<file path="src/rtl/cpu_pkg.sv">
// Shared definitions for the memory arbiter: default bus geometry, FSM
// encoding and the wait-counter width used by control and datapath alike.
package cpu_pkg;

    localparam int AW_DEF     = 16;
    localparam int DW_DEF     = 32;
    localparam int RD_LAT_DEF = 2;
    localparam int CNT_W      = 4;   // holds RD_LAT-1 for RD_LAT up to 15

    typedef enum logic [1:0] {
        ST_IDLE  = 2'd0,
        ST_ISSUE = 2'd1,
        ST_WAIT  = 2'd2,
        ST_RESP  = 2'd3
    } arb_state_e;

    typedef enum logic {
        SRC_IF = 1'b0,
        SRC_DM = 1'b1
    } src_e;

    function automatic logic [CNT_W-1:0] wait_init(input int rd_lat);
        return CNT_W'(rd_lat - 1);
    endfunction

endpackage

</file>
<file path="src/rtl/mem_arbiter_if.sv">
// Bundle of fetch port, data port and single-port memory signals between the
// CPU side, the arbiter and the memory.
interface mem_arbiter_if #(
    parameter int AW = cpu_pkg::AW_DEF,
    parameter int DW = cpu_pkg::DW_DEF
);

    logic          if_req;
    logic [AW-1:0] if_addr;
    logic [DW-1:0] if_rdata;
    logic          if_ack;

    logic          dm_req;
    logic          dm_we;
    logic [AW-1:0] dm_addr;
    logic [DW-1:0] dm_wdata;
    logic [DW-1:0] dm_rdata;
    logic          dm_ack;

    logic          mem_en;
    logic          mem_we;
    logic [AW-1:0] mem_addr;
    logic [DW-1:0] mem_wdata;
    logic [DW-1:0] mem_rdata;

    logic          busy;

    modport slave (
        input  if_req, if_addr, dm_req, dm_we, dm_addr, dm_wdata, mem_rdata,
        output if_rdata, if_ack, dm_rdata, dm_ack,
        output mem_en, mem_we, mem_addr, mem_wdata, busy
    );

    modport master (
        output if_req, if_addr, dm_req, dm_we, dm_addr, dm_wdata, mem_rdata,
        input  if_rdata, if_ack, dm_rdata, dm_ack,
        input  mem_en, mem_we, mem_addr, mem_wdata, busy
    );

endinterface

</file>
<file path="src/rtl/rr_pick2.sv">
// Two-way round-robin picker: a sole requester wins; on a tie the side that
// was not granted last wins. req[0]/gnt[0] is fetch, req[1]/gnt[1] is data.
module rr_pick2 (
    input  logic [1:0] req,
    input  logic       last_dm,
    output logic [1:0] gnt
);

    assign gnt[0] = req[0] & (~req[1] |  last_dm);
    assign gnt[1] = req[1] & (~req[0] | ~last_dm);

endmodule

</file>
<file path="src/rtl/mem_arbiter.sv">
// Arbitrates instruction-fetch and data requests onto one single-port memory
// through an IDLE -> ISSUE -> (WAIT) -> RESP sequence with registered outputs.
module mem_arbiter
    import cpu_pkg::*;
#(
    parameter int AW     = AW_DEF,
    parameter int DW     = DW_DEF,
    parameter int RD_LAT = RD_LAT_DEF
) (
    input  logic          clk,
    input  logic          rst,
    mem_arbiter_if.slave  bus
);

    localparam logic [CNT_W-1:0] WAIT_INIT = wait_init(RD_LAT);

    arb_state_e       state_q,    state_d;
    logic [CNT_W-1:0] cnt_q,      cnt_d;
    logic             last_dm_q,  last_dm_d;
    src_e             win_q,      win_d;
    logic [AW-1:0]    addr_q,     addr_d;
    logic             we_q,       we_d;
    logic [DW-1:0]    wdata_q,    wdata_d;
    logic [DW-1:0]    if_rdata_q, if_rdata_d;
    logic [DW-1:0]    dm_rdata_q, dm_rdata_d;
    logic             if_ack_q,   if_ack_d;
    logic             dm_ack_q,   dm_ack_d;
    logic             mem_en_q,   mem_en_d;
    logic             mem_we_q,   mem_we_d;
    logic             busy_q,     busy_d;
    logic [1:0]       gnt;

    rr_pick2 u_pick (
        .req     ({bus.dm_req, bus.if_req}),
        .last_dm (last_dm_q),
        .gnt     (gnt)
    );

    always_comb begin
        // NOTE: every _d starts from its held value so no path leaves it unassigned (no latch).
        state_d    = state_q;
        cnt_d      = cnt_q;
        last_dm_d  = last_dm_q;
        win_d      = win_q;
        addr_d     = addr_q;
        we_d       = we_q;
        wdata_d    = wdata_q;
        if_rdata_d = if_rdata_q;
        dm_rdata_d = dm_rdata_q;

        unique case (state_q)
            ST_IDLE: begin
                if (|gnt) begin
                    win_d     = gnt[1] ? SRC_DM : SRC_IF;
                    last_dm_d = gnt[1];
                    addr_d    = gnt[1] ? bus.dm_addr : bus.if_addr;
                    we_d      = gnt[1] & bus.dm_we;
                    wdata_d   = gnt[1] ? bus.dm_wdata : '0;
                    state_d   = ST_ISSUE;
                end
            end
            ST_ISSUE: begin
                if (we_q) begin
                    state_d = ST_RESP;
                end else begin
                    cnt_d   = WAIT_INIT;
                    state_d = ST_WAIT;
                end
            end
            ST_WAIT: begin
                if (cnt_q == '0) begin
                    if (win_q == SRC_DM) dm_rdata_d = bus.mem_rdata;
                    else                 if_rdata_d = bus.mem_rdata;
                    state_d = ST_RESP;
                end else begin
                    cnt_d = cnt_q - CNT_W'(1);
                end
            end
            ST_RESP: state_d = ST_IDLE;
            default: state_d = ST_IDLE;
        endcase

        // Outputs are derived from the next state so they line up with it.
        mem_en_d = (state_d == ST_ISSUE);
        mem_we_d = mem_en_d & we_d;
        busy_d   = (state_d != ST_IDLE);
        if_ack_d = (state_d == ST_RESP) & (win_d == SRC_IF);
        dm_ack_d = (state_d == ST_RESP) & (win_d == SRC_DM);
    end

    always_ff @(posedge clk or posedge rst) begin
        if (rst) begin
            state_q    <= ST_IDLE;
            cnt_q      <= '0;
            last_dm_q  <= 1'b1;
            win_q      <= SRC_IF;
            addr_q     <= '0;
            we_q       <= 1'b0;
            wdata_q    <= '0;
            if_rdata_q <= '0;
            dm_rdata_q <= '0;
            if_ack_q   <= 1'b0;
            dm_ack_q   <= 1'b0;
            mem_en_q   <= 1'b0;
            mem_we_q   <= 1'b0;
            busy_q     <= 1'b0;
        end else begin
            // NOTE: non-blocking updates so every flop samples pre-edge values.
            state_q    <= state_d;
            cnt_q      <= cnt_d;
            last_dm_q  <= last_dm_d;
            win_q      <= win_d;
            addr_q     <= addr_d;
            we_q       <= we_d;
            wdata_q    <= wdata_d;
            if_rdata_q <= if_rdata_d;
            dm_rdata_q <= dm_rdata_d;
            if_ack_q   <= if_ack_d;
            dm_ack_q   <= dm_ack_d;
            mem_en_q   <= mem_en_d;
            mem_we_q   <= mem_we_d;
            busy_q     <= busy_d;
        end
    end

    assign bus.if_rdata  = if_rdata_q;
    assign bus.if_ack    = if_ack_q;
    assign bus.dm_rdata  = dm_rdata_q;
    assign bus.dm_ack    = dm_ack_q;
    assign bus.mem_en    = mem_en_q;
    assign bus.mem_we    = mem_we_q;
    assign bus.mem_addr  = addr_q;
    assign bus.mem_wdata = wdata_q;
    assign bus.busy      = busy_q;

endmodule

</file>
<file path="src/flat_wrapper.sv">
// flat-port wrapper written by rule: the top's interface ports become plain ports
module mem_arbiter_flat import cpu_pkg::*;
#(
    parameter int AW     = AW_DEF,
    parameter int DW     = DW_DEF,
    parameter int RD_LAT = RD_LAT_DEF
)
  (clk, rst, bus_if_req, bus_if_addr, bus_dm_req, bus_dm_we, bus_dm_addr, bus_dm_wdata, bus_mem_rdata, bus_if_rdata, bus_if_ack, bus_dm_rdata, bus_dm_ack, bus_mem_en, bus_mem_we, bus_mem_addr, bus_mem_wdata, bus_busy);
  mem_arbiter_if #(.AW(AW), .DW(DW)) bus_i ();
  input  logic clk;
  input  logic rst;
  input wire logic [$bits(bus_i.if_req)-1:0] bus_if_req;
  input wire logic [$bits(bus_i.if_addr)-1:0] bus_if_addr;
  input wire logic [$bits(bus_i.dm_req)-1:0] bus_dm_req;
  input wire logic [$bits(bus_i.dm_we)-1:0] bus_dm_we;
  input wire logic [$bits(bus_i.dm_addr)-1:0] bus_dm_addr;
  input wire logic [$bits(bus_i.dm_wdata)-1:0] bus_dm_wdata;
  input wire logic [$bits(bus_i.mem_rdata)-1:0] bus_mem_rdata;
  output wire logic [$bits(bus_i.if_rdata)-1:0] bus_if_rdata;
  output wire logic [$bits(bus_i.if_ack)-1:0] bus_if_ack;
  output wire logic [$bits(bus_i.dm_rdata)-1:0] bus_dm_rdata;
  output wire logic [$bits(bus_i.dm_ack)-1:0] bus_dm_ack;
  output wire logic [$bits(bus_i.mem_en)-1:0] bus_mem_en;
  output wire logic [$bits(bus_i.mem_we)-1:0] bus_mem_we;
  output wire logic [$bits(bus_i.mem_addr)-1:0] bus_mem_addr;
  output wire logic [$bits(bus_i.mem_wdata)-1:0] bus_mem_wdata;
  output wire logic [$bits(bus_i.busy)-1:0] bus_busy;
  assign bus_i.if_req = bus_if_req;
  assign bus_i.if_addr = bus_if_addr;
  assign bus_i.dm_req = bus_dm_req;
  assign bus_i.dm_we = bus_dm_we;
  assign bus_i.dm_addr = bus_dm_addr;
  assign bus_i.dm_wdata = bus_dm_wdata;
  assign bus_i.mem_rdata = bus_mem_rdata;
  assign bus_if_rdata = bus_i.if_rdata;
  assign bus_if_ack = bus_i.if_ack;
  assign bus_dm_rdata = bus_i.dm_rdata;
  assign bus_dm_ack = bus_i.dm_ack;
  assign bus_mem_en = bus_i.mem_en;
  assign bus_mem_we = bus_i.mem_we;
  assign bus_mem_addr = bus_i.mem_addr;
  assign bus_mem_wdata = bus_i.mem_wdata;
  assign bus_busy = bus_i.busy;
  mem_arbiter #(.AW(AW), .DW(DW), .RD_LAT(RD_LAT)) u_core (.clk(clk), .rst(rst), .bus(bus_i));
endmodule
</file>
<file path="config.mk">
export PLATFORM = ihp-sg13g2
export DESIGN_NAME = mem_arbiter_flat
export DESIGN_NICKNAME = d
export VERILOG_FILES = /design/src/rtl/cpu_pkg.sv /design/src/rtl/mem_arbiter_if.sv /design/src/rtl/rr_pick2.sv /design/src/rtl/mem_arbiter.sv /design/src/flat_wrapper.sv
export SDC_FILE = /design/constraint.sdc
export NUM_CORES = 1
export LEC_CHECK = 0
export BUFFER_PORTS_ARGS = -buffer_cell sg13g2_buf_2
export CELL_PAD_IN_SITES_DETAIL_PLACEMENT = 0
export CELL_PAD_IN_SITES_GLOBAL_PLACEMENT = 1
export CORE_MARGIN = 20
export CORE_UTILIZATION = 40
export CTS_CLUSTER_DIAMETER = 120
export CTS_CLUSTER_SIZE = 7
export DETAILED_ROUTE_END_ITERATION = 16
export GPL_TIMING_DRIVEN = 0
export PLACE_DENSITY = 0.85
export SYNTH_ARGS = -nofsm -noshare
export SYNTH_HDL_FRONTEND = slang
export SYNTH_HIERARCHICAL = 1
export SYNTH_SLANG_ARGS = --single-unit
</file>
<file path="constraint.sdc">
create_clock -name clk -period 3.75 [get_ports clk]
set_clock_uncertainty 0.2 [all_clocks]
set_input_delay 0.75 -clock clk [delete_from_list [all_inputs] [get_ports clk]]
set_output_delay 0.75 -clock clk [all_outputs]
set_load 0.02 [all_outputs]
</file>
Yosys cells after proc, flatten, opt, wreduce, memory -nomap -nowiden

Cells that the tools add are included.

Flip-flop bits (word level): 126
Output and inout port bits: 117
Word-level logic and storage cells: 58
Bits of input ports: 101

Eq/ne operators: 7
Reductions and logical operators: 9
Bitwise logic cells: 13
Add/subtract/negate cells: 1
Muxes and demuxes: 14

Operators by type and width:

| operator            | count |
|---|---|
| $mux 32             | 1 |
| $mux 16             | 1 |
| $reduce_and 3->1    | 3 |
| $mux 4              | 2 |
| $pmux 2 s4          | 1 |
| $pmux 4 s2          | 1 |
| $and 1x1->1         | 6 |
| $eq 2x2->1 const B  | 3 |
| $mux 1              | 6 |
| $not 1->1           | 5 |
| $eq 2x1->1 const B  | 2 |
| $logic_not 4->1     | 1 |
| $mux 2              | 2 |
| $ne 2x2->1 const B  | 2 |
| $reduce_bool 2->1   | 2 |
| $sub 4x1->4 const B | 1 |
| $logic_not 2->1     | 1 |
| $or 1x1->1          | 2 |
| $reduce_and 2->1    | 1 |
| $reduce_or 2->1     | 1 |

Longest topological paths before layout

Gate-level depths: netlist (run 1).

Word-level depth: 8
Mapped depth: 10
Depth with buffers taken out: 7

By module

The synthesis (run 1) kept the hierarchy.

Modules (own cells, without submodules):

| module      | area an instance (um^2) | instances | sequential area each (um^2) | cells each |
|---|---|---|---|---|
| mem_arbiter | 9114.3                  | 1         | 6172.6                      | 385 |
| rr_pick2    | 32.7                    | 1         | 0.0                         | 4 |

Worst setup path after synthesis (run 1)

No wires, ideal clock.

Kind: input -> register
Start point: input bus_dm_req
End point: register u_core.addr_q[6], in the netlist u_core/bus.mem_addr[6]
Buffers on the path: 4
Cell stages on the path: 10
Required time: 3422 ps
Arrival time: 1507 ps
Setup time: 128 ps
Slack: 1914 ps
Cell sequence: inv_1 > a21oi_1 > buf_1 > nor2_1 > nand2b_1 > buf_1 > buf_2 > buf_1 > nand2_1 > o21ai_1

Elaborated cells on any way between the ends: 7
Classes of those cells: mux (1); bitwise (4); reduce/logical (2)

RTL lines:

| item                       | RTL line           | RTL |
|---|---|---|
| from (decl)                | flat_wrapper.sv:14 | `input wire logic [$bits(bus_i.dm_req)-1:0] bus_dm_req;` |
| $and 1x1->1 (*)            | rr_pick2.sv:10     | `assign gnt[1] = req[1] & (~req[0] \| ~last_dm);` |
| via u_core.gnt[1]          | mem_arbiter.sv:31  | `logic [1:0] gnt;` |
| $reduce_or 2->1            | mem_arbiter.sv:53  | `if (\|gnt) begin` |
| $reduce_and 2->1 (no line) | --                 |  |
| to (signal assigned)       | mem_arbiter.sv:113 | `addr_q <= addr_d;` |
| to (decl)                  | mem_arbiter.sv:21  | `logic [AW-1:0] addr_q, addr_d;` |

Mark *: on every way through the listed nets, which the timed path passes. The rest lies on a longest branch.
A chain may end at the register's enable or synchronous reset.

Worst setup path after layout (run 1)

Start point: input bus_dm_req
End point: register u_core.addr_q[8], in the netlist u_core/bus.mem_addr[8]

Same word-level chain as after synthesis.

==> metrics.md, run 1 <==
| Metric | Value |
|---|---|
| # placed instances | 648 |
| Routed wl Metal3 | around 11 mm |
| Most frequent cells in the layout | sg13g2_buf_2 (218), sg13g2_dfrbpq_1 (126), sg13g2_buf_1 (57) |
| Post-synthesis sequential area ratio | 67.5% |
| Total clock buffers created by CTS | 49 |
| Max-Cap Viols | 0 |
| Total standard cell area after synthesis | about 0.0091 mm² |
| Core outline area | 0.0222 mm² |
| Worst-case register-to-register setup slack | 1930 ps |
| Count of cells resized by post-cts repair | 0 |
| Shortest clock period the worst path allows after layout | between 2000 and 2500 ps |
| RSZ-0062 raised after global routing | no |
| Cell family with most CP delay | buffers and inverters |
| Floorplan die area | 0.0366 mm² |
| Tapcells inserted | 0 |
| Die height | 191 µm |
| Fill cell instance count of the final layout | 1100 |
| Synth Register Bits | approximately 130 |
| Largest net degree at the start of global routing | 17 |
| Crit. path cell count | 13 |
| Metal3 GRT Util | between 10% and 20% |
| Overall overflow remaining after global route | 0 |
| Count of final max-slew check failures | 0 |
| WL per Instance | ~33 µm |
| Kind of start point of the critical path | primary input |
| CTS tree | built |
| Clock tree sinks | between 100 and 150 |
| Maximum resistive drop on vdd | between 0.007 and 0.008 V |
| Number of nets with antenna violations after routing | 0 |
| First-pass GRT wire length | ~34 mm |
| Global routing Metal4 resource utilization | 0% |
| Top area cells in the synthesized netlist | sg13g2_dfrbpq_1 (67%), sg13g2_mux2_1 (7.1%), sg13g2_mux2_2 (6.1%) |
| Most prevalent standard cell on the critical path | sg13g2_buf_1 |
| CTS hold repair buffers | 0 |
| CP Class | in -> reg |
| Area share of the leading cell type in the synthesized netlist | 67.5% |
| Violated checks | fanout limit |
| Final cycle utilization of the critical path | 54.3% |
| Endpoint required time on the critical path | ~3800 ps |
| Port Buffers | 217 |
| Reported leakage power | roughly 700 nW |
| Highest net fanout along the worst path | 8 |
| Routed wl Metal4 | between 200 and 250 µm |
| Filler-free cell count of the finished design | ~700 |
| Standard-cell rows | 39 |
| Crit path DAT | 2070 ps |
| Iteration-0 DRC Markers | between 100 and 150 |
| Starting utilization of the core area | between 40% and 50% |
| Total area of sequential cells | 0.00617 mm² |
| Final Hold Fails | 0 |
| Peak Freq | 491 MHz |
| Number of top-level pins | between 200 and 250 |
| Ant. Diodes | 0 |
| Nets@finish | 800 |
| Total routed wirelength | 22.8 mm |
| Placer Congestion | about 0.6 |
| Result of the run | finished, violations left |
| Leading cell type in the layout, fill and taps excluded | sg13g2_buf_2 |
| X dimension of the die | approximately 190 µm |
| Initial antenna violation count | 0 |
| Worst slew slack as a fraction of its limit | 89.8% |
| Number of setup buffers added after CTS | 0 |
| DRT Pass-1 Iters | 4 |
| Top cell type by total area after synthesis | sg13g2_dfrbpq_1 |
| Hold Crit Depth | 2 |
| Clock Pin Slew Worst Setup and Hold Paths | around 20 ps |
| Metal2 layer wirelength in the final routing | ~12 mm |
| Total chip power | between 6 and 7 mW |
| Tot GR Track Use | under 10% |
| Syn. warnings | 5 |
| Distinct cell type count of the synthesized netlist | 22 |
| Type of the most critical hold path | reg -> reg |
| Depth of the most critical reg-to-reg path | 12 |
| Combined area of the multi-input logic cells | roughly 0.0025 mm² |
| Number of levels the H-tree was split into | 5 |
| Worst setup EP type | flip-flop |
| Mapped Cells | slightly below 400 |
| Routing layer with the top usage in global route | Metal2 |
| Worst-path cell chain | buf_2 -> inv_1 -> a21oi_1 -> buf_1 -> nor2_1 -> nand2b_1 -> buf_1 -> buf_2 -> buf_1 -> buf_1 -> buf_1 -> nand2_1 -> o21ai_1 |
| Clock latency at the later pin of the worst-skew pair | 360 ps |
| Max clock buf depth | 3 |
| Via count of the first global-routing pass | 4390 |
| Commonest register cell after synthesis | sg13g2_dfrbpq_1 |
| Pins over their fanout limit | 1 |
| Slew @ Worst Pin | 257 ps |
| Net Count, Synth | 490 |
| Detailed placement HPWL | approximately 18 mm |
| Slowest cell on the critical path | sg13g2_buf_1 |
| Critical path buffer and inverter count | 8 |
| DR vias/cell | roughly 5.6 |
| Final routed DRC violation total | 0 |
| Root buffer cell | sg13g2_buf_8 |
| Power per unit of standard cell area | 496 mW/mm² |
| Metal2 Usage GRT | roughly a fifth |
| Total number of vias | just under 4000 |
| Avg Inst Size Synth | approximately 24 µm² |
| Final-report setup violation count | 0 |
| Fraction of layout instances using a drive strength above 1 | around 44% |
| Peak per-stage delay on the critical path | between 150 and 200 ps |
| Growth of design area from synthesis to finish | 41.4% |
layer usage:
layer / vias up / share of wire, %
Metal1: 2048 / -
Metal2: 1830 / 52
Metal3: 29 / 47
Metal4: 0 / 1.1
Metal5: - / 0
report_power, final:
group | internal [mW] | total (mW) | switching [mW]
logic | 0.786 | 1.71 | 0.924
registers | 2.72 | 2.94 | 0.223
clock network | 1.26 | 1.76 | 0.495
cell usage after synthesis (2+ instances only):
cell type and instances:
sg13g2_mux2_2 28, sg13g2_nand2_1 20, sg13g2_and2_1 3, sg13g2_buf_8 6
sg13g2_o21ai_1 21, sg13g2_a22oi_1 34, sg13g2_nor2_1 5, sg13g2_nor2b_1 19
sg13g2_inv_1 40, sg13g2_buf_1 15, sg13g2_or2_2 2, sg13g2_mux2_1 36
sg13g2_nand2b_1 6, sg13g2_nand3_1 2, sg13g2_dfrbpq_1 126, sg13g2_a21oi_1 20
metrics by stage:
step | setup TNS [ps] | area [µm²] | util, % | hold slack [ps] | setup WS, ps
6_report | 0 | 12900 | 58.2 | 78.2 | 1710
5_1_grt | 0 | 12900 | 58.2 | 97.8 | 1550
4_1_cts | 0 | 12900 | 58.2 | 82.8 | 1700
3_5_place_dp | 0 | 11400 | 51.4 | 75.4 | 1320
3_3_place_gp | -38100 | 11100 | 50.0 | 72.7 | -327
2_1_floorplan | 0 | 9150 | - | 74.2 | 437
cell families after synthesis:
kind of cell           after synthesis  synth area share [%]
and+or+nand+nor                     60                  5.65
AOI/OAI and AO/OA                   76                  8.24
muxes                               64                  13.3
DFF                                126                  67.5
buffers and inverters               63                  5.38
layout make-up:
| type | instances | share of cell area (%) |
|---|---|---|
| inverter | 40 | 1.68 |
| clock inverter | 2 | 0.0842 |
| buffer | 23 | 2.12 |
| multi-input combinational | 200 | 19.2 |
| clock buffer | 49 | 11.6 |
| timing repair buffer | 259 | 17.6 |
| sequential | 126 | 47.7 |
flip-flops by register name, indices dropped and copies added (netlist names):
| name | flops |
|---|---|
| u_core/cnt_q | 4 |
| u_core/bus.mem_we | 1 |
| u_core/we_q | 1 |
| u_core/state_q | 2 |
| u_core/bus.mem_en | 1 |
| u_core/bus.dm_rdata | 32 |
| u_core/bus.busy | 1 |
| u_core/bus.mem_addr | 16 |
| u_core/win_q | 1 |
| u_core/bus.if_ack | 1 |
| u_core/last_dm_q | 1 |
| u_core/bus.if_rdata | 32 |
| u_core/bus.mem_wdata | 32 |
| u_core/bus.dm_ack | 1 |
worst min-delay path, cell delays in order (launching register included):
cell,delay [ps]
sg13g2_dfrbpq_1,170
sg13g2_nand2_1,30
sg13g2_o21ai_1,40
final timing paths:
check	start	end
min in group asynchronous	rst	u_core/bus.if_rdata[14]
worst max-delay path	bus_dm_req	u_core/bus.mem_addr[8]
worst max register to register	u_core/last_dm_q	u_core/bus.mem_addr[8]
max in group asynchronous	rst	u_core/bus.mem_wdata[0]
worst min-delay path	u_core/bus.mem_addr[0]	u_core/bus.mem_addr[0]
worst min register to register	u_core/bus.mem_addr[0]	u_core/bus.mem_addr[0]
(Power assumes the default switching activity.)
==> run 2, diff against run 1 <==
--- a/config.mk
+++ b/config.mk
@@ -9,12 +9,12 @@
 export CELL_PAD_IN_SITES_DETAIL_PLACEMENT = 0
 export CELL_PAD_IN_SITES_GLOBAL_PLACEMENT = 1
 export CORE_MARGIN = 20
-export CORE_UTILIZATION = 40
+export CORE_UTILIZATION = 36
 export CTS_CLUSTER_DIAMETER = 120
 export CTS_CLUSTER_SIZE = 7
 export DETAILED_ROUTE_END_ITERATION = 16
 export GPL_TIMING_DRIVEN = 0
-export PLACE_DENSITY = 0.85
+export PLACE_DENSITY = 0.81
 export SYNTH_ARGS = -nofsm -noshare
 export SYNTH_HDL_FRONTEND = slang
 export SYNTH_HIERARCHICAL = 1
==> constraint.sdc (replaced) <==
create_clock -name clk -period 1.7 [get_ports clk]
set_clock_uncertainty 0.2 [all_clocks]
set_input_delay 0.34 -clock clk [delete_from_list [all_inputs] [get_ports clk]]
set_output_delay 0.34 -clock clk [all_outputs]
set_load 0.02 [all_outputs]
==> run 2 against run 1 <==
Compared with the run above:
- the run still ends with fanout limit unresolved
- non-clock buffer count increased by 82
- sequential power increased by 120%
- register-to-register slack got worse by 1800 ps
- total power increased by 120%
- utilization decreased by 0.19 points
- cell area increased by 10%
- combinational power increased by 130%
- cell count increased by 12%
- clock power increased by 120%
- largest cell class unchanged
==> metrics.md, run 2 (synthesis results as in run 1) <==
| Metric | Value |
|---|---|
| Peak Freq | 629 MHz |
| Final routed DRC violation total | 0 (unchanged) |
| Total area of sequential cells | 0.00617 mm² (unchanged) |
| Iteration-0 DRC Markers | 164 (+15%) |
| RSZ-0062 raised after global routing | no |
| First-pass GRT wire length | 36.5 mm (+8.5%) |
| WL per Instance | 31.9 µm (-2.1%) |
| Root buffer cell | sg13g2_buf_8 |
| Power per unit of standard cell area | 1000 mW/mm² (+100%) |
| Depth of the most critical reg-to-reg path | 7 (-5) |
| Via count of the first global-routing pass | 4648 (+5.9%) |
| Count of final max-slew check failures | 0 (unchanged) |
| Placer Congestion | 0.616 (+2.0%) |
| Growth of design area from synthesis to finish | 56.2% |
| Number of nets with antenna violations after routing | 0 (unchanged) |
| Max clock buf depth | 3 (unchanged) |
| Maximum resistive drop on vdd | 0.00840 V (+15%) |
| Pins over their fanout limit | 1 (unchanged) |
| Nets@finish | 882 (+10%) |
| Starting utilization of the core area | 37.2% (-4.0 points) |
| Switching Share | 25.8% (+0.21 points) |
| Setup Total Neg Slack | 0 ps (unchanged) |
| Total routed wirelength | 25.0 mm (+9.4%) |
| Worst-case register-to-register setup slack | 110 ps (-1820 ps) |
| Total chip power | 14.3 mW (+120%) |
| Worst-path cell chain | or2_2 -> nor4_2 -> nand2b_1 -> buf_4 -> buf_8 -> buf_1 -> mux2_1 |
| Tapcells inserted | 0 (unchanged) |
| DR vias/cell | 5.59 (about the same) |
| Combined area of the multi-input logic cells | 0.00249 mm² (+0.22%) |
| Final cycle utilization of the critical path | about 94% |
| Clock tree sinks | 126 (unchanged) |
| Switching power summed over all nets | 3.70 mW (+130%) |
| Worst reg2reg path startpoint | u_core/cnt_q[0] |
| Slowest cell on the critical path | sg13g2_nor4_2 |
| Shortest clock period the worst path allows after layout | 1590 ps |
| Total clock buffers created by CTS | 49 (unchanged) |
| Port Buffers | 217 (unchanged) |
| CP Class | reg -> reg |
| Critical path buffer and inverter count | 3 (-5) |
| Fraction of layout instances using a drive strength above 1 | 40.6% (-3.2 points) |
| Initial antenna violation count | 0 (unchanged) |
| Max-Cap Viols | 0 (unchanged) |
| Worst slew slack as a fraction of its limit | 89.0% (-0.75 points) |
| Reported leakage power | 804 nW (+15%) |
| Detailed placement HPWL | 18.3 mm (about the same) |
| Slew @ Worst Pin | 276 ps (+18.8 ps) |
| Fill cell instance count of the final layout | 1171 (+6.5%) |
| Type of the most critical hold path | in -> reg |
| # placed instances | 648 (unchanged) |
| Total number of vias | 4367 (+12%) |
| Routed wl Metal4 | 711 µm (+190%) |
| Hold Crit Depth | 3 (+1) |
| Endpoint required time on the critical path | 1740 ps (-2040 ps) |
| Kind of start point of the critical path | flip-flop |
| Worst setup EP type | flip-flop |
| Violated checks | fanout limit |
| Ant. Diodes | 0 (unchanged) |
| Overall overflow remaining after global route | 0 (unchanged) |
| Cell family with most CP delay | simple AND/OR/NAND/NOR gates |
| Final Hold Fails | 0 (unchanged) |
| Metal2 layer wirelength in the final routing | 13.6 mm (+14%) |
| Floorplan die area | 0.0398 mm² (+8.7%) |
| Peak per-stage delay on the critical path | 220 ps (+40 ps) |
| Clock Pin Slew Worst Setup and Hold Paths | 20 ps (about the same) |
| RR Endpoint | u_core/bus.if_rdata[4] |
| Tot GR Track Use | 8.29% (-0.069 points) |
| Clock latency at the later pin of the worst-skew pair | 360 ps (about the same) |
| Largest net degree at the start of global routing | 17 (unchanged) |
| CTS tree | built |
| Crit path DAT | 1630 ps (-440 ps) |
| Number of levels the H-tree was split into | 5 (unchanged) |
| Relative contribution of combinational cells to total power | 27.6% (+0.9 points) |
| Final-report setup violation count | 0 (unchanged) |
| Clock power share | 27.1% (-0.3 points) |
| Die height | 199 µm (+4.3%) |
| Most frequent cells in the layout | sg13g2_buf_2 (226), sg13g2_dfrbpq_1 (126), sg13g2_dlygate4sd3_1 (80) |
| Leading cell type in the layout, fill and taps excluded | sg13g2_buf_2 |
| Number of top-level pins | 218 (unchanged) |
| Result of the run | finished, violations left |
| Core outline area | 0.0246 mm² (+11%) |
| Seq pwr share | 45.3% (-0.6 points) |
| Min-Delay Startpoint | bus_dm_addr[11] |
| Routed wl Metal3 | 10.7 mm (-0.29%) |
| Standard-cell rows | 41 (+5.1%) |
| Worst Hold End | u_core/bus.mem_addr[11] |
| Highest net fanout along the worst path | 8 (unchanged) |
| Internal power | 10.6 mW (+120%) |
| X dimension of the die | 199 µm (+4.3%) |
| Filler-free cell count of the finished design | 781 (+12%) |
| DRT Pass-1 Iters | 4 (unchanged) |
==> run 2: how the worst max path moves through the flow <==
stage                      from                      to  slack [ps]  cells past startpoint
3_5_place_dp         bus_dm_req  u_core/bus.mem_addr[8]        -350                     13
3_3_place_gp         bus_dm_req  u_core/bus.mem_addr[4]         -60                     11
6_report        u_core/cnt_q[0]  u_core/bus.if_rdata[4]         110                      7
2_1_floorplan        bus_dm_req  u_core/bus.mem_addr[6]         270                     10
4_1_cts        u_core/last_dm_q  u_core/bus.mem_addr[3]          20                     10
5_1_grt        u_core/last_dm_q  u_core/bus.mem_addr[9]           6                     11
==> run 2: layer usage <==
metal / part of all wire [%] / GRT usage [%] / vias to the layer above
Metal2: 54 / 21.3 / 2053
Metal5: 0 / 0 / -
Metal1: - / - / 2214
Metal4: 2.8 / 0.293 / 0
Metal3: 43 / 12.5 / 100
==> run 2: power groups by stage <==
stage | logic [mW] | clock network [mW] | registers (mW)
detailed placement | 3.83 | 0 | 6.50
global route | 4.26 | 4.08 | 6.60
CTS | 3.95 | 3.92 | 6.50
floorplan | 1.42 | 0 | 7.17
global placement | 3.67 | 0 | 6.45
finish | 3.96 | 3.89 | 6.50
==> run 2: through the flow <==
stage	area, µm²	utilization [%]	hold WS [ps]	setup WS (ps)
global route	14300	58.0	2.31	5.96
global placement	11100	45.2	73.5	-59.2
detailed placement	11400	46.4	76.4	-350
floorplan	9150	-	74.2	274
CTS	14200	57.7	0.567	15.1
finish	14300	58.0	18.0	109
==> run 2: timing repair <==
action,CTS,global route
resized for setup,3,5
setup endpoints to repair,14,62
setup buffers,0,3
hold endpoints to repair,111,2
pin swaps,0,1
hold buffers,78,2
==> run 2: final cells by class <==
class | count | share of cell area, %
flip-flops and latches | 126 | 43.2
repair buffers | 342 | 25.3
multi-input cells | 200 | 17.4
clock buffers | 49 | 10.5
plain buffers | 22 | 1.88
inverters | 40 | 1.56
clock inverters | 2 | 0.0762
==> run 2: tightest hold or removal path: stages <==
cell and delay (ps):
sg13g2_buf_2 60, sg13g2_a21oi_1 90, sg13g2_o21ai_1 60
==> run 3, diff against run 2 <==
--- a/config.mk
+++ b/config.mk
@@ -17,5 +17,4 @@
 export PLACE_DENSITY = 0.81
 export SYNTH_ARGS = -nofsm -noshare
 export SYNTH_HDL_FRONTEND = slang
-export SYNTH_HIERARCHICAL = 1
 export SYNTH_SLANG_ARGS = --single-unit
==> run 3 against run 2 <==
Compared with the run above:
- the flow still finishes with violations (fanout limit)
- count of clock-buffer cells in the layout is the same
- worst hold slack improved by 3.1 ps
- area after synthesis rose by 0.73%
- largest cell class unchanged
- largest power group unchanged
==> metrics.md, run 3 <==
| Metric | Value |
|---|---|
| Cell family with most CP delay | buffers and inverters |
| Routed wl Metal4 | 586 µm (-18%) |
| Design Area, Final | 0.0146 mm² (+2.2%) |
| Max clock buf depth | 3 (unchanged) |
| Avg Inst Size Synth | 22.0 µm² (-6.5%) |
| Net Count, Synth | 520 (+6.1%) |
| Syn. warnings | 1 (-4) |
| Setup slack at placement | -105 ps (+245 ps) |
| Final Hold Fails | 0 (unchanged) |
| Core outline area | 0.0247 mm² (+0.30%) |
| Slowest cell on the critical path | sg13g2_dfrbpq_1 |
| Clock latency at the later pin of the worst-skew pair | 360 ps (about the same) |
| Filler-free cell count of the finished design | 824 (+5.5%) |
| Most frequent cells in the layout | sg13g2_buf_2 (232), sg13g2_dfrbpq_1 (126), sg13g2_dlygate4sd3_1 (96) |
| Peak per-stage delay on the critical path | 170 ps (-50 ps) |
| Post-synthesis sequential area ratio | 67.0% (-0.50 points) |
| Total clock buffers created by CTS | 49 (unchanged) |
| Area share of the leading cell type in the synthesized netlist | 67.0% (-0.50 points) |
| Largest net degree at the start of global routing | 17 (unchanged) |
| WL per Instance | 30.5 µm (-4.5%) |
| Root buffer cell | sg13g2_buf_8 |
| Total area of sequential cells | 0.00617 mm² (unchanged) |
| Hold Crit Depth | 3 (unchanged) |
| Distinct cell type count of the synthesized netlist | 25 (+14%) |
| Pins over their fanout limit | 1 (unchanged) |
| Via count of the first global-routing pass | 4835 (+4.0%) |
| Initial antenna violation count | 0 (unchanged) |
| Crit path DAT | 1640 ps (about the same) |
| Ant. Diodes | 0 (unchanged) |
| Worst-path cell chain | buf_4 -> buf_1 -> or2_1 -> nor4_2 -> nand2b_1 -> buf_2 -> buf_4 -> buf_2 -> mux2_1 |
| Tot GR Track Use | 8.25% (-0.037 points) |
| Result of the run | finished, violations left |
| Port Buffers | 217 (unchanged) |
| Fill cell instance count of the final layout | 1177 (+0.51%) |
| Floorplan die area | 0.0400 mm² (+0.59%) |
| Nets@finish | 925 (+4.9%) |
| Maximum resistive drop on vdd | 0.00775 V (-7.8%) |
| Worst reg2reg path startpoint | u_core.state_q[0] |
| Final core occ | 59.1% (+1.1 points) |
| Synth Register Bits | 126 (unchanged) |
| RR Endpoint | u_core.bus.if_rdata[13] |
| Critical path buffer and inverter count | 5 (+2) |
| Mapped Cells | 419 (+7.7%) |
| Starting utilization of the core area | 37.3% (+0.16 points) |
| Routed wl Metal3 | 11.1 mm (+3.7%) |
| CP Class | reg -> reg |
| Max-Cap Viols | 0 (unchanged) |
| Overall overflow remaining after global route | 0 (unchanged) |
| Total routed wirelength | 25.1 mm (+0.71%) |
| Total standard cell area after synthesis | 0.00922 mm² (+0.73%) |
| CTS tree | built |
| Placer Congestion | 0.580 (-5.8%) |
| Total number of vias | 4551 (+4.2%) |
| Violated checks | fanout limit |
| Setup Total Neg Slack | 0 ps (unchanged) |
| X dimension of the die | 200 µm (+0.29%) |
| Leading cell type in the layout, fill and taps excluded | sg13g2_buf_2 |
| Growth of design area from synthesis to finish | 58.4% |
| Top area cells in the synthesized netlist | sg13g2_dfrbpq_1 (67%), sg13g2_mux2_1 (13%), sg13g2_nand2_1 (4.2%) |
| Die height | 200 µm (+0.29%) |
| # placed instances | 677 (+4.5%) |
| Highest net fanout along the worst path | 8 (unchanged) |
| Worst-case register-to-register setup slack | 100 ps (about the same) |
| Tapcells inserted | 0 (unchanged) |
| Worst setup EP type | flip-flop |
| Standard-cell rows | 41 (unchanged) |
| RSZ-0062 raised after global routing | no |
| Top cell type by total area after synthesis | sg13g2_dfrbpq_1 |
| Min-Delay Startpoint | bus_dm_addr[6] |
| Metal2 layer wirelength in the final routing | 13.5 mm (-0.69%) |
| Slew @ Worst Pin | 241 ps (-34.8 ps) |
| Clock tree sinks | 126 (unchanged) |
| Count of final max-slew check failures | 0 (unchanged) |
| Commonest register cell after synthesis | sg13g2_dfrbpq_1 |
| Most repeated cell in the gate-level netlist after synthesis | sg13g2_dfrbpq_1 |
| Final routed DRC violation total | 0 (unchanged) |
| DRT Pass-1 Iters | 4 (unchanged) |
| Number of top-level pins | 218 (unchanged) |
| Endpoint required time on the critical path | 1740 ps (about the same) |
| Iteration-0 DRC Markers | 170 (+3.7%) |
| Clock Pin Slew Worst Setup and Hold Paths | 20 ps (about the same) |
| Worst slew slack as a fraction of its limit | 90.4% (+1.4 points) |
| Kind of start point of the critical path | flip-flop |
| Power per unit of standard cell area | 977 mW/mm² (-2.6%) |
| Reported leakage power | 785 nW (-2.3%) |
| Worst Hold End | u_core.bus.mem_addr[6] |
| Slack of the critical path | 104 ps (-5.67 ps) |
| Most numerous cell types in the synthesized netlist | sg13g2_dfrbpq_1 (126), sg13g2_mux2_1 (64), sg13g2_inv_1 (53), sg13g2_nand2_1 (53), sg13g2_o21ai_1 (36) |
| Number of nets with antenna violations after routing | 0 (unchanged) |
| Number of levels the H-tree was split into | 5 (unchanged) |
| Detailed placement HPWL | 18.0 mm (-1.6%) |
| Peak Freq | 626 MHz (-0.36%) |
| DR vias/cell | 5.52 (-1.2%) |
| Depth of the most critical reg-to-reg path | 9 (+2) |
| Post-Place Cell Area | 0.0115 mm² (+0.52%) |
| Final cycle utilization of the critical path | 93.9% (+0.33 points) |
| Fraction of layout instances using a drive strength above 1 | 35.8% (-4.8 points) |
| Worst hold slack | 21.1 ps (+3.10 ps) |
| Final-report setup violation count | 0 (unchanged) |
| Combined area of the multi-input logic cells | 0.00252 mm² (+1.1%) |
| Total chip power | 14.3 mW (-0.53%) |
| Shortest clock period the worst path allows after layout | 1600 ps (+5.67 ps) |
| First-pass GRT wire length | 36.8 mm (+0.83%) |
| Type of the most critical hold path | in -> reg |
-- run 3: changes by cell type after synthesis, sizes merged, moves of 2 or more --
| cell | change |
|---|---|
| a21oi | -2 |
| a22oi | -16 |
| inv | +13 |
| nand2 | +33 |
| nor2b | -17 |
| nor4 | +2 |
| o21ai | +15 |
-- run 3: area by class of cell --
cell class | count | area share, %
inverters | 53 | 2.05
flip-flops and latches | 126 | 42.3
clock buffers | 49 | 10.3
multi-input cells | 217 | 17.2
clock inverters | 2 | 0.0746
repair buffers | 355 | 26.5
plain buffers | 22 | 1.58
-- run 3: worst reg2reg max path, stage delays in order, from the launching register on --
cell and delay [ps]:
sg13g2_dfrbpq_1 170, sg13g2_buf_4 80, sg13g2_buf_1 140, sg13g2_or2_1 140, sg13g2_nor4_2 150, sg13g2_nand2b_1 90, sg13g2_buf_2 110, sg13g2_buf_4 90
sg13g2_buf_2 140, sg13g2_mux2_1 160
-- run 3: cells by family after synthesis --
kind of cell,after synthesis,synth area share [%]
AO/OA/AOI/OAI,74,7.71
multiplexers,64,12.6
buffers and inverters,76,5.71
AND/OR/NAND/NOR,78,6.83
flip-flops,126,67.0
XOR/XNOR,1,0.158
-- run 3: layer usage --
metal / vias to the layer above / part of all wire, % / track usage [%]
Metal5: - / 0 / 0
Metal3: 86 / 44 / 12.7
Metal2: 2166 / 54 / 21.2
Metal4: 0 / 2.3 / 0.0672
Metal1: 2299 / - / -
-- run 3: power breakdown --
group          switching (mW)  internal [mW]  total (mW)
Clock                    1.09           2.79        3.88
Sequential              0.505           6.00        6.50
Combinational            2.09           1.80        3.88
Total                    3.69           10.6        14.3
-- run 3: worst max-delay path by stage --
stage	start	endpoint	slack, ps	cells past startpoint
after floorplan	rst	u_core.bus.busy	410	1
final	u_core.state_q[0]	u_core.bus.if_rdata[13]	100	9
after global placement	rst	u_core.bus.dm_rdata[15]	90	2
after global routing	u_core.state_q[0]	u_core.bus.if_rdata[13]	6	9
after CTS	u_core.state_q[0]	u_core.bus.if_rdata[20]	0.3	9
after detailed placement	u_core.state_q[0]	u_core.bus.dm_rdata[18]	-100	8
-- run 3: what timing repair did --
action,in CTS,in global routing
setup buffers,1,0
hold buffers,96,0
endpoints found under the hold margin,113,0
setup endpoints to repair,72,85
resized for setup,4,12
pin swaps,1,2
